$ cat src/rtl/alu_pkg.sv
// rtl/alu_pkg.sv - shared ALU definitions: entry-stage encoding, opcode width and opcodes
package alu_pkg;

  localparam int OP_WIDTH = 3;

  typedef enum logic [1:0] {
    GET_A  = 2'd0,
    GET_B  = 2'd1,
    GET_OP = 2'd2,
    ISSUE  = 2'd3
  } state_t;

  localparam logic [OP_WIDTH-1:0] OP_ADD = 3'd0;
  localparam logic [OP_WIDTH-1:0] OP_SUB = 3'd1;
  localparam logic [OP_WIDTH-1:0] OP_AND = 3'd2;
  localparam logic [OP_WIDTH-1:0] OP_OR  = 3'd3;
  localparam logic [OP_WIDTH-1:0] OP_XOR = 3'd4;
  localparam logic [OP_WIDTH-1:0] OP_NOT = 3'd5;
  localparam logic [OP_WIDTH-1:0] OP_SHL = 3'd6;
  localparam logic [OP_WIDTH-1:0] OP_SHR = 3'd7;

endpackage

$ cat src/rtl/key_debouncer.sv
// rtl/key_debouncer.sv - 2-FF synchronizer, stability counter and one-cycle press pulse
module key_debouncer #(
  parameter int DEBOUNCE_CYCLES = 500000
) (
  input  logic clk,
  input  logic rst_n,
  input  logic key_n,
  output logic press
);

  localparam int CW = $clog2(DEBOUNCE_CYCLES) + 1;

  logic          sync1_q, sync2_q;
  logic          level_q;
  logic [CW-1:0] cnt_q;

  always_ff @(posedge clk or negedge rst_n) begin
    if (!rst_n) begin
      sync1_q <= 1'b1;
      sync2_q <= 1'b1;
      level_q <= 1'b1;
      cnt_q   <= '0;
      press   <= 1'b0;
    end else begin
      sync1_q <= key_n;
      sync2_q <= sync1_q;
      press   <= 1'b0;
      if (sync2_q != level_q) begin
        if (cnt_q == CW'(DEBOUNCE_CYCLES - 1)) begin
          level_q <= sync2_q;
          cnt_q   <= '0;
          // Only the debounced falling edge is a press; release is silent.
          press   <= ~sync2_q;
        end else begin
          cnt_q <= cnt_q + 1'b1;
        end
      end else begin
        cnt_q <= '0;
      end
    end
  end

endmodule

$ cat src/rtl/alu_operand_loader.sv
// rtl/alu_operand_loader.sv - captures A, B and opcode from switches and issues them to the ALU
// Define OPERAND_SIGN_EXT_EN to sign-extend switch operands instead of zero-extending.
module alu_operand_loader
  import alu_pkg::*;
#(
  parameter int WORD_SIZE       = 16,
  parameter int SW_WIDTH        = 10,
  parameter int OP_WIDTH        = alu_pkg::OP_WIDTH,
  parameter int DEBOUNCE_CYCLES = 500000
) (
  input  logic                 CLOCK_50,
  input  logic                 rst_n,
  input  logic [SW_WIDTH-1:0]  sw,
  input  logic                 key_enter_n,
  input  logic                 key_clear_n,
  output logic [WORD_SIZE-1:0] a_o,
  output logic [WORD_SIZE-1:0] b_o,
  output logic [OP_WIDTH-1:0]  op_o,
  output logic                 valid_o,
  input  logic                 ready_i,
  output logic [1:0]           stage_o
);

  logic [SW_WIDTH-1:0]  sw_meta_q, sw_sync;
  logic                 enter_pulse, clear_pulse;
  logic [WORD_SIZE-1:0] sw_ext;

  state_t               state_q, state_d;
  logic [WORD_SIZE-1:0] a_d, b_d;
  logic [OP_WIDTH-1:0]  op_d;
  logic                 valid_d;

  key_debouncer #(.DEBOUNCE_CYCLES(DEBOUNCE_CYCLES)) u_enter (
    .clk   (CLOCK_50),
    .rst_n (rst_n),
    .key_n (key_enter_n),
    .press (enter_pulse)
  );

  key_debouncer #(.DEBOUNCE_CYCLES(DEBOUNCE_CYCLES)) u_clear (
    .clk   (CLOCK_50),
    .rst_n (rst_n),
    .key_n (key_clear_n),
    .press (clear_pulse)
  );

  always_ff @(posedge CLOCK_50 or negedge rst_n) begin
    if (!rst_n) begin
      sw_meta_q <= '0;
      sw_sync   <= '0;
    end else begin
      sw_meta_q <= sw;
      sw_sync   <= sw_meta_q;
    end
  end

  // The size cast widens or truncates to WORD_SIZE in either build.
`ifdef OPERAND_SIGN_EXT_EN
  assign sw_ext = WORD_SIZE'($signed(sw_sync));
`else
  assign sw_ext = WORD_SIZE'(sw_sync);
`endif

  always_ff @(posedge CLOCK_50 or negedge rst_n) begin
    if (!rst_n) begin
      state_q <= GET_A;
      a_o     <= '0;
      b_o     <= '0;
      op_o    <= '0;
      valid_o <= 1'b0;
    end else begin
      state_q <= state_d;
      a_o     <= a_d;
      b_o     <= b_d;
      op_o    <= op_d;
      valid_o <= valid_d;
    end
  end

  always_comb begin
    state_d = state_q;
    a_d     = a_o;
    b_d     = b_o;
    op_d    = op_o;
    valid_d = valid_o;
    case (state_q)
      // Buttons are ignored here so the triple stays stable for the handshake.
      ISSUE: begin
        if (ready_i) begin
          valid_d = 1'b0;
          state_d = GET_A;
        end
      end
      default: begin
        if (clear_pulse) begin
          state_d = GET_A;
          a_d     = '0;
          b_d     = '0;
          op_d    = '0;
        end else if (enter_pulse) begin
          case (state_q)
            GET_A: begin
              a_d     = sw_ext;
              state_d = GET_B;
            end
            GET_B: begin
              b_d     = sw_ext;
              state_d = GET_OP;
            end
            GET_OP: begin
              op_d    = sw_sync[OP_WIDTH-1:0];
              valid_d = 1'b1;
              state_d = ISSUE;
            end
            default: ;
          endcase
        end
      end
    endcase
  end

  assign stage_o = state_q;

endmodule

$ cat config.mk
export PLATFORM = asap7
export DESIGN_NAME = alu_operand_loader
export DESIGN_NICKNAME = d
export VERILOG_FILES = /design/src/rtl/alu_pkg.sv /design/src/rtl/key_debouncer.sv /design/src/rtl/alu_operand_loader.sv
export SDC_FILE = /design/constraint.sdc
export NUM_CORES = 1
export LEC_CHECK = 0
export BUFFER_PORTS_ARGS = -buffer_cell BUFx2_ASAP7_75t_R
export CORE_ASPECT_RATIO = 0.7
export CORE_MARGIN = 0.5
export CORE_UTILIZATION = 30
export CORNER = TC
export CTS_BUF_LIST = BUFx8_ASAP7_75t_R
export DETAILED_ROUTE_END_ITERATION = 12
export PLACE_DENSITY = 0.51
export SYNTH_ARGS = -nofsm -noshare
export SYNTH_HDL_FRONTEND = slang
export SYNTH_SLANG_ARGS = --single-unit
$ cat constraint.sdc
# times in ps, capacitances in fF
create_clock -name CLOCK_50 -period 540 [get_ports CLOCK_50]
set_input_delay 108 -clock CLOCK_50 [delete_from_list [all_inputs] [get_ports CLOCK_50]]
set_output_delay 108 -clock CLOCK_50 [all_outputs]
set_load 2 [all_outputs]
==> impl_results.md, run 1 <==
- Worst EP required: 432 ps
- Detailed Place HPWL: approximately 750 um
- DR vias: 3987
- Die width: 18.32 um
- Leakage power: 49.39 nW
- Resize count post-CTS: 0
- Synth Cell Area: ~63 um^2
- CP max stage cell: DFFASRHQNx1
- # diodes: 0
- Sequential fraction of the synthesis area: 56.55%
- Worst Hold Class: reg2reg
- Final Critical Period: roughly 370 ps
- Max FO, Critical Path: 19
- Setup TNS: 0 ps
- CP endpoint kind: primary output
- Yosys top cell by area: DFFASRHQNx1
- R2r startpoint: u_clear.cnt_q[0]$_DFF_PN0_
- Gr usage total: 5.772%
- Synthesized instance count: 404
- Critical path cell sequence: INVx1 > BUFx2
- Endpoints failing setup: 0
- Mean Syn Cell Area: 0.1560 um^2
- Syn. warnings: 1
- Root Driver: BUFx8
- Cell Rows: 44
- R2R setup slack: 235 ps
- Worst hold stages: 1
- Setup Fix Bufs, Post-CTS: 0
- Remaining DRCs: 0
- Routed Antenna Nets: 0
- IO buf count: 40
- Fraction of layout instances using a drive strength above 1: 22.18%
- Tightest Pin Transition: 221.4 ps
- Crit share post-route: 67.83%
- Clk_skew: 3.516 ps
- Final hold viol count: 0
- Share of the synthesized area in the top cell type: between 50% and 60%
- Synth Flop Type: DFFASRHQNx1
- #FFs+latches synth: 94
- Post-Place Cells: between 600 and 700
- Clk sinks: 94
- Relative slew slack: 30.82%
- Starting Density: 30.70%
- CTS Buf Count: 9
- Reg-to-reg endpoint: u_clear.cnt_q[16]$_DFF_PN0_
- Hold buffers post-CTS: 0
- Vias per std cell: 6.339
- Clock Path Buffers: 2
- Fin cells: 629
- Distinct cells, synth: 27
- Die Y: 13.13 um
- RSZ-0062 raised after global routing: no
- Largest net degree at the start of global routing: 65
- Commonest cells post-synth: 94 x DFFASRHQNx1, 74 x INVx1, 28 x AND3x1
- Result of the run: completed
- First DRT Iteration DRCs: slightly below 80
- Most frequent cell after synthesis: DFFASRHQNx1
- Worst VDD drop: 1363 uV
- Fraction of registers with async set/reset: 100.0%
- Filler cells: 996
- Kind of critical path: reg2out
- FMAX: 2730 MHz
- Min-delay src: sw_meta_q[2]$_DFF_PN0_
- Synth top area cells: DFFASRHQNx1 57%, INVx1 5.1%, OAI21x1 4.6%
- Die ar.: 240.5 um^2
- # H-tree levels: 3
- Worst-Skew Late Latency: 56 ps
- Clock tree from TritonCTS: built
- CP top delay family: flip-flops
- Drt wl/cell: 1.725 um
- Min-Delay Endpoint: sw_sync[2]$_DFF_PN0_
- Vias in the first global route: 3659
- Max_cap viols: 0
- CTS clock-pin slew for the worst setup and hold paths: between 15 and 20 ps
- CP startpoint kind: flop
- Largest stage delay, worst path: 117 ps
- Final wirelength: 1085 um
- GP Congestion: 0.5181
- PwrDens: slightly above 4000 nW/um^2
- Slew Viols, Final: 0
- Core footprint: between 200 and 250 um^2
- P&R area growth vs syn: 17.49%
- Grt total ovfl: 0
- First-pass GRT wire length: 1792 um
- Fin nets: between 500 and 600
- WP data arrival: 258 ps
- Bufs and invs on worst path: 2
- Io pins: 53
- Drt pass-1 iters: 3
- Reg2Reg Depth: 4
==> power by group <==
| part | switching [mW] | internal (mW) | leakage (nW) |
|---|---|---|---|
| Combinational | 0.0132 | 0.00451 | 31.9 |
| Clock | 0.0770 | 0.0746 | 3.23 |
| Sequential | 0.00313 | 0.130 | 14.3 |
| Total | 0.0934 | 0.209 | 49.4 |
==> state kept, by name (all words and copies together), names as in the netlist <==
signal and count:
a_o 10, b_o 10, op_o 3, stage_o 2, sw_meta_q 10, sw_sync 10
u_clear.cnt_q 20, u_clear.level_q 1, u_clear.press 1, u_clear.sync1_q 1, u_clear.sync2_q 1, u_enter.cnt_q 20
u_enter.level_q 1, u_enter.press 1, u_enter.sync1_q 1, u_enter.sync2_q 1, valid_o 1
==> layer usage <==
layer	GRT usage (%)	routed length, um
M6	0	0
M5	1.615	23
M2	14.74	512
M7	0	0
M4	2.279	69
M3	9.913	480
==> worst max-delay path by stage <==
stage                               start                           to  slack [ps]  cells after the start
2_1_floorplan  u_enter.cnt_q[0]$_DFF_PN0_  u_enter.cnt_q[13]$_DFF_PN0_         261                      4
3_3_place_gp       stage_o[0]$_DFFE_PN0P_                   stage_o[0]         237                      2
3_5_place_dp       stage_o[0]$_DFFE_PN0P_                   stage_o[0]         232                      2
4_1_cts            stage_o[0]$_DFFE_PN0P_                   stage_o[0]         169                      2
5_1_grt            stage_o[0]$_DFFE_PN0P_                   stage_o[0]         160                      2
6_report           stage_o[0]$_DFFE_PN0P_                   stage_o[0]         174                      2
==> cell usage in the layout (no fill, tap or decap), types with 12 or more instances in the layout <==
master	instances
AND3x1	28
AND4x1	14
AO21x1	18
BUFx2	39
DFFASRHQNx1	94
INVx1	74
OA21x2	16
OAI21x1	25
OR3x1	19
OR4x1	13
TIEHIx1	94
TIELOx1	12
==> layout make-up <==
class / count / area [um^2] / area share, %
Inverter: 74 / 3.237 / 4.372
Tap cell: 88 / 2.566 / 3.466
Sequential cell: 94 / 35.63 / 48.13
Tie cell: 106 / 4.636 / 6.262
Multi-Input combinational cell: 209 / 22.23 / 30.03
Timing Repair Buffer: 42 / 3.106 / 4.195
Clock inverter: 5 / 0.6998 / 0.9453
Clock buffer: 11 / 1.925 / 2.599
==> per-stage QoR <==
| step | total power [mW] | utilization (%) | cell area [um^2] | worst slack (ps) | hold slack (ps) |
|---|---|---|---|---|---|
| after CTS | 0.3063 | 36.07 | 74.04 | 168.8 | 46.34 |
| after global routing | 0.3143 | 36.07 | 74.04 | 159.6 | 47.18 |
| after floorplan | 0.1485 | - | 67.56 | 260.6 | 46.63 |
| after detailed placement | 0.1542 | 34.79 | 71.41 | 232.1 | 47.18 |
| final | 0.3023 | 36.07 | 74.04 | 173.7 | 45.24 |
| after global placement | 0.1541 | 34.79 | 71.41 | 237.1 | 47.59 |
==> cells by family (layout without fill, tap and decap cells) <==
logic type | Yosys count | in the layout | share of synthesized area (%)
AND/OR/NAND/NOR | 120 | 120 | 17.95
other | 2 | 106 | 0.1388
AO/OA/AOI/OAI | 80 | 80 | 15.04
XOR/XNOR | 9 | 9 | 2.291
flip-flops | 94 | 94 | 56.55
buffers and inverters | 99 | 132 | 8.029
No activity file was read; power rests on OpenSTA's default activity.
==> inputs of run 2 (changes only) <==
ABC_AREA = 1   (was not set)
PLACE_DENSITY = 0.53   (was 0.51)
clock period = 290 ps   (was 540 ps; I/O delays follow)
==> run 2 against run 1 <==
Effect of this change:
- clock power rose by 80%
- power rose by 85%
- via count rose by 10%
- critical path type is now reg2reg
- largest cell class unchanged
==> impl_results.md, run 2 <==
- Result of the run: completed (unchanged)
- Largest stage delay, worst path: 74 ps (was 117 ps)
- Final WS setup: 29.37 ps (was 173.7 ps)
- Synth Flop Type: DFFASRHQNx1 (unchanged)
- Vias in the first global route: 4117 (was 3659)
- Clk_skew: 4.812 ps (was 3.516 ps)
- Mean Syn Cell Area: 0.1448 um^2 (was 0.1560 um^2)
- Gr usage total: 5.895% (was 5.772%)
- Die ar.: 266.1 um^2 (was 240.5 um^2)
- Endpoints failing setup: 0 (unchanged)
- Main combinational cell family by area after synthesis: simple AND/OR/NAND/NOR gates (unchanged)
- FMAX: 3837 MHz
- Pre-CTS setup slack: 30.58 ps (was 232.1 ps)
- Commonest cells post-synth: 98 x NOR2x1, 94 x DFFASRHQNx1, 77 x INVx1 (was 94 x DFFASRHQNx1, 74 x INVx1, 28 x AND3x1)
- Drt pass-1 iters: 3 (unchanged)
- Die Y: 13.80 um (was 13.13 um)
- Placed Area: 80.04 um^2 (was 71.41 um^2)
- Commonest non-fill, non-tap cell in the layout: NOR2x1
- Detailed Place HPWL: 921.6 um (was 749.8 um)
- Worst hold slack: 4.345 ps (was 45.24 ps)
- Sequential fraction of the synthesis area: 50.75% (was 56.55%)
- Routed wl M3: 520 um (was 480 um)
- Synthesized instance count: 485 (was 404)
- Crit share post-route: between 80% and 90%
- Worst EP required: 324 ps (was 432 ps)
- Share of the synthesized area in the top cell type: 50.75% (was 56.55%)
- Tightest Pin Transition: 125.0 ps (was 221.4 ps)
- Compound-cell area share of the yosys netlist: 9.697% (was 15.04%)
- Hold buffers post-CTS: 9 (was 0)
- Clk sinks: 94 (unchanged)
- Power share of the combinational group: 7.3% (was 5.9%)
- Vias per std cell: 5.906 (was 6.339)
- Sw Ratio: 33.29% (was 30.89%)
- Critical path cell sequence: NOR2x2 > NAND2x2 > NOR2x2 > NAND2x2 > OAI21x1 > AOI21x1 (was INVx1 > BUFx2)
- Drt wl/cell: 1.651 um (was 1.725 um)
- RSZ-0062 raised after global routing: no (unchanged)
- Biggest regs: u_clear.cnt_q x20, u_enter.cnt_q x20 (unchanged)
- Largest net degree at the start of global routing: 35 (was 65)
- Setup Fix Bufs, Post-CTS: 0 (unchanged)
- # H-tree levels: 3 (unchanged)
- Clock Path Buffers: 2 (unchanged)
- GP Congestion: 0.5432 (was 0.5181)
- DR vias: 4388 (was 3987)
- CP endpoint kind: flop (was primary output)
- Routed Antenna Nets: 0 (unchanged)
- # diodes: 0 (unchanged)
- #FFs+latches synth: 94 (unchanged)
- Remaining DRCs: 0 (unchanged)
- Cell Rows: 47 (was 44)
- Final Util: 36.18% (was 36.07%)
- Fin nets: 659 (was 551)
- Simple-Gate Fraction of Synth Area: 31.04% (was 17.95%)
- Grt total ovfl: 0 (unchanged)
- Final Critical Period: roughly 260 ps
- Resize count post-CTS: 0 (unchanged)
- Worst hold stages: 1 (unchanged)
- Yosys top cell by area: DFFASRHQNx1 (unchanged)
- CTS Buf Count: 9 (unchanged)
- M2 Wirelength: 592 um (was 512 um)
- Design Area, Final: 83.54 um^2 (was 74.04 um^2)
- Fin cells: 743 (was 629)
- R2r startpoint: u_clear.cnt_q[0]$_DFF_PN0_ (unchanged)
- Worst Hold Class: in2reg (was reg2reg)
- Worst VDD drop: 2717 uV (was 1363 uV)
- P&R area growth vs syn: 18.98% (was 17.49%)
- Relative slew slack: 60.93% (was 30.82%)
- Max FO, Critical Path: 8 (was 19)
- PwrDens: 6691 nW/um^2 (was 4084 nW/um^2)
- Commonest non-fill, non-tap cells in the layout: 98 x NOR2x1, 94 x DFFASRHQNx1, 94 x TIEHIx1 (was 94 x DFFASRHQNx1, 94 x TIEHIx1, 74 x INVx1)
- Max_cap viols: 0 (unchanged)
- First-pass GRT wire length: 1997 um (was 1792 um)
- Reg2Reg Depth: 6 (was 4)
- Xor/xnor share of the synthesized area: 1.370% (was 2.291%)
- CP max stage cell: DFFASRHQNx1 (unchanged)
- Distinct cells, synth: 25 (was 27)
- Post-Place Cells: 716 (was 613)
- Io pins: 53 (unchanged)
- Kind of critical path: reg2reg (was reg2out)
- Final hold viol count: 0 (unchanged)
- Clock share of power: 48.8% (was 50.2%)
- Synth top area cells: DFFASRHQNx1 51%, NOR2x1 12%, NAND2x1 5.2% (was DFFASRHQNx1 57%, INVx1 5.1%, OAI21x1 4.6%)
- Routed wl M4: 88 um (was 69 um)
- Worst-Skew Late Latency: 57 ps (was 56 ps)
- Fraction of registers with async set/reset: 100.0% (unchanged)
- Cell-internal power: 372.9 uW (was 208.9 uW)
- Most frequent cell after synthesis: NOR2x1 (was DFFASRHQNx1)
- WP data arrival: 295 ps (was 258 ps)
- First DRT Iteration DRCs: 71 (was 78)
- Total power: 559.0 uW (was 302.3 uW)
- Final wirelength: 1227 um (was 1085 um)
- Core footprint: 230.9 um^2 (was 205.3 um^2)
- Filler cells: 1144 (was 996)
- CP startpoint kind: flop (unchanged)
- Setup TNS: 0 ps (unchanged)
- Min-delay src: sw[0] (was sw_meta_q[2]$_DFF_PN0_)
- Starting Density: 30.41% (was 30.70%)
- IO buf count: 40 (unchanged)
- Syn. warnings: 1 (unchanged)
- Fraction of layout instances using a drive strength above 1: 18.80% (was 22.18%)
- Die width: 19.29 um (was 18.32 um)
- Root Driver: BUFx8 (unchanged)
- Slew Viols, Final: 0 (unchanged)
- Post-synthesis adder-cell area fraction: 0% (unchanged)
- Crit path from: u_clear.cnt_q[0]$_DFF_PN0_ (was stage_o[0]$_DFFE_PN0P_)
- Synth Cell Area: 70.22 um^2 (was 63.02 um^2)
- CTS clock-pin slew for the worst setup and hold paths: 20 ps (was 19 ps)
- Flop pwr share: 43.9% (was 44.0%)
- Leakage power: 54.91 nW (was 49.39 nW)
- Net Sw Power: 186.1 uW (was 93.38 uW)
- Clock tree from TritonCTS: built (unchanged)
## run 2: power by group through the flow
| stage | clock network, mW | logic, mW | registers, mW |
|---|---|---|---|
| 6_report | 0.273 | 0.0409 | 0.245 |
| 4_1_cts | 0.280 | 0.0405 | 0.245 |
| 5_1_grt | 0.289 | 0.0443 | 0.245 |
| 3_3_place_gp | 0 | 0.0382 | 0.252 |
| 3_5_place_dp | 0 | 0.0383 | 0.252 |
| 2_1_floorplan | 0 | 0.0260 | 0.252 |
## run 2: final cells by class
class                   count  area [um^2]  share of cell area (%)
well taps                  94        2.741                   3.281
tie cells                 106        4.636                   5.550
repair buffers             62        4.811                   5.759
flip-flops and latches     94        35.63                   42.65
multi-input cells         293        29.57                   35.39
clock buffers               9        1.575                   1.885
clock inverters             7        1.123                   1.344
inverters                  78        3.455                   4.136
## run 2: cells by family (layout without fill, tap and decap cells)
family,Yosys count,after routing
flops,94,94
compound gates,68,68
other cells,2,106
simple gates,219,219
buf+inv,96,156
xor+xnor,6,6
## run 2: final timing paths
| check | endpoint | slack (ps) |
|---|---|---|
| max | u_clear.cnt_q[18]$_DFF_PN0_ | 29 |
| min | sw_meta_q[0]$_DFF_PN0_ | 4 |
| max reg2reg | u_clear.cnt_q[18]$_DFF_PN0_ | 29 |
| min reg2reg | sw_sync[5]$_DFF_PN0_ | 46 |
| max in group asynchronous | u_clear.cnt_q[3]$_DFF_PN0_ | 183 |
| min in group asynchronous | u_enter.cnt_q[2]$_DFF_PN0_ | 18 |
## run 2: critical path: cells and delay by family, from the launching register on
kind	cells	cell delay [ps]
AOI/OAI and AO/OA	2	65
DFF	1	74
and+or+nand+nor	4	96
## run 2: per-layer routing
layer	GRT usage (%)	part of all wire [%]	vias up
M4	1.857	7.2	35
M3	10.18	42	180
M6	0	0	0
M7	0	0	-
M5	1.432	2.1	0
M2	15.76	48	2476
M1	-	-	1697
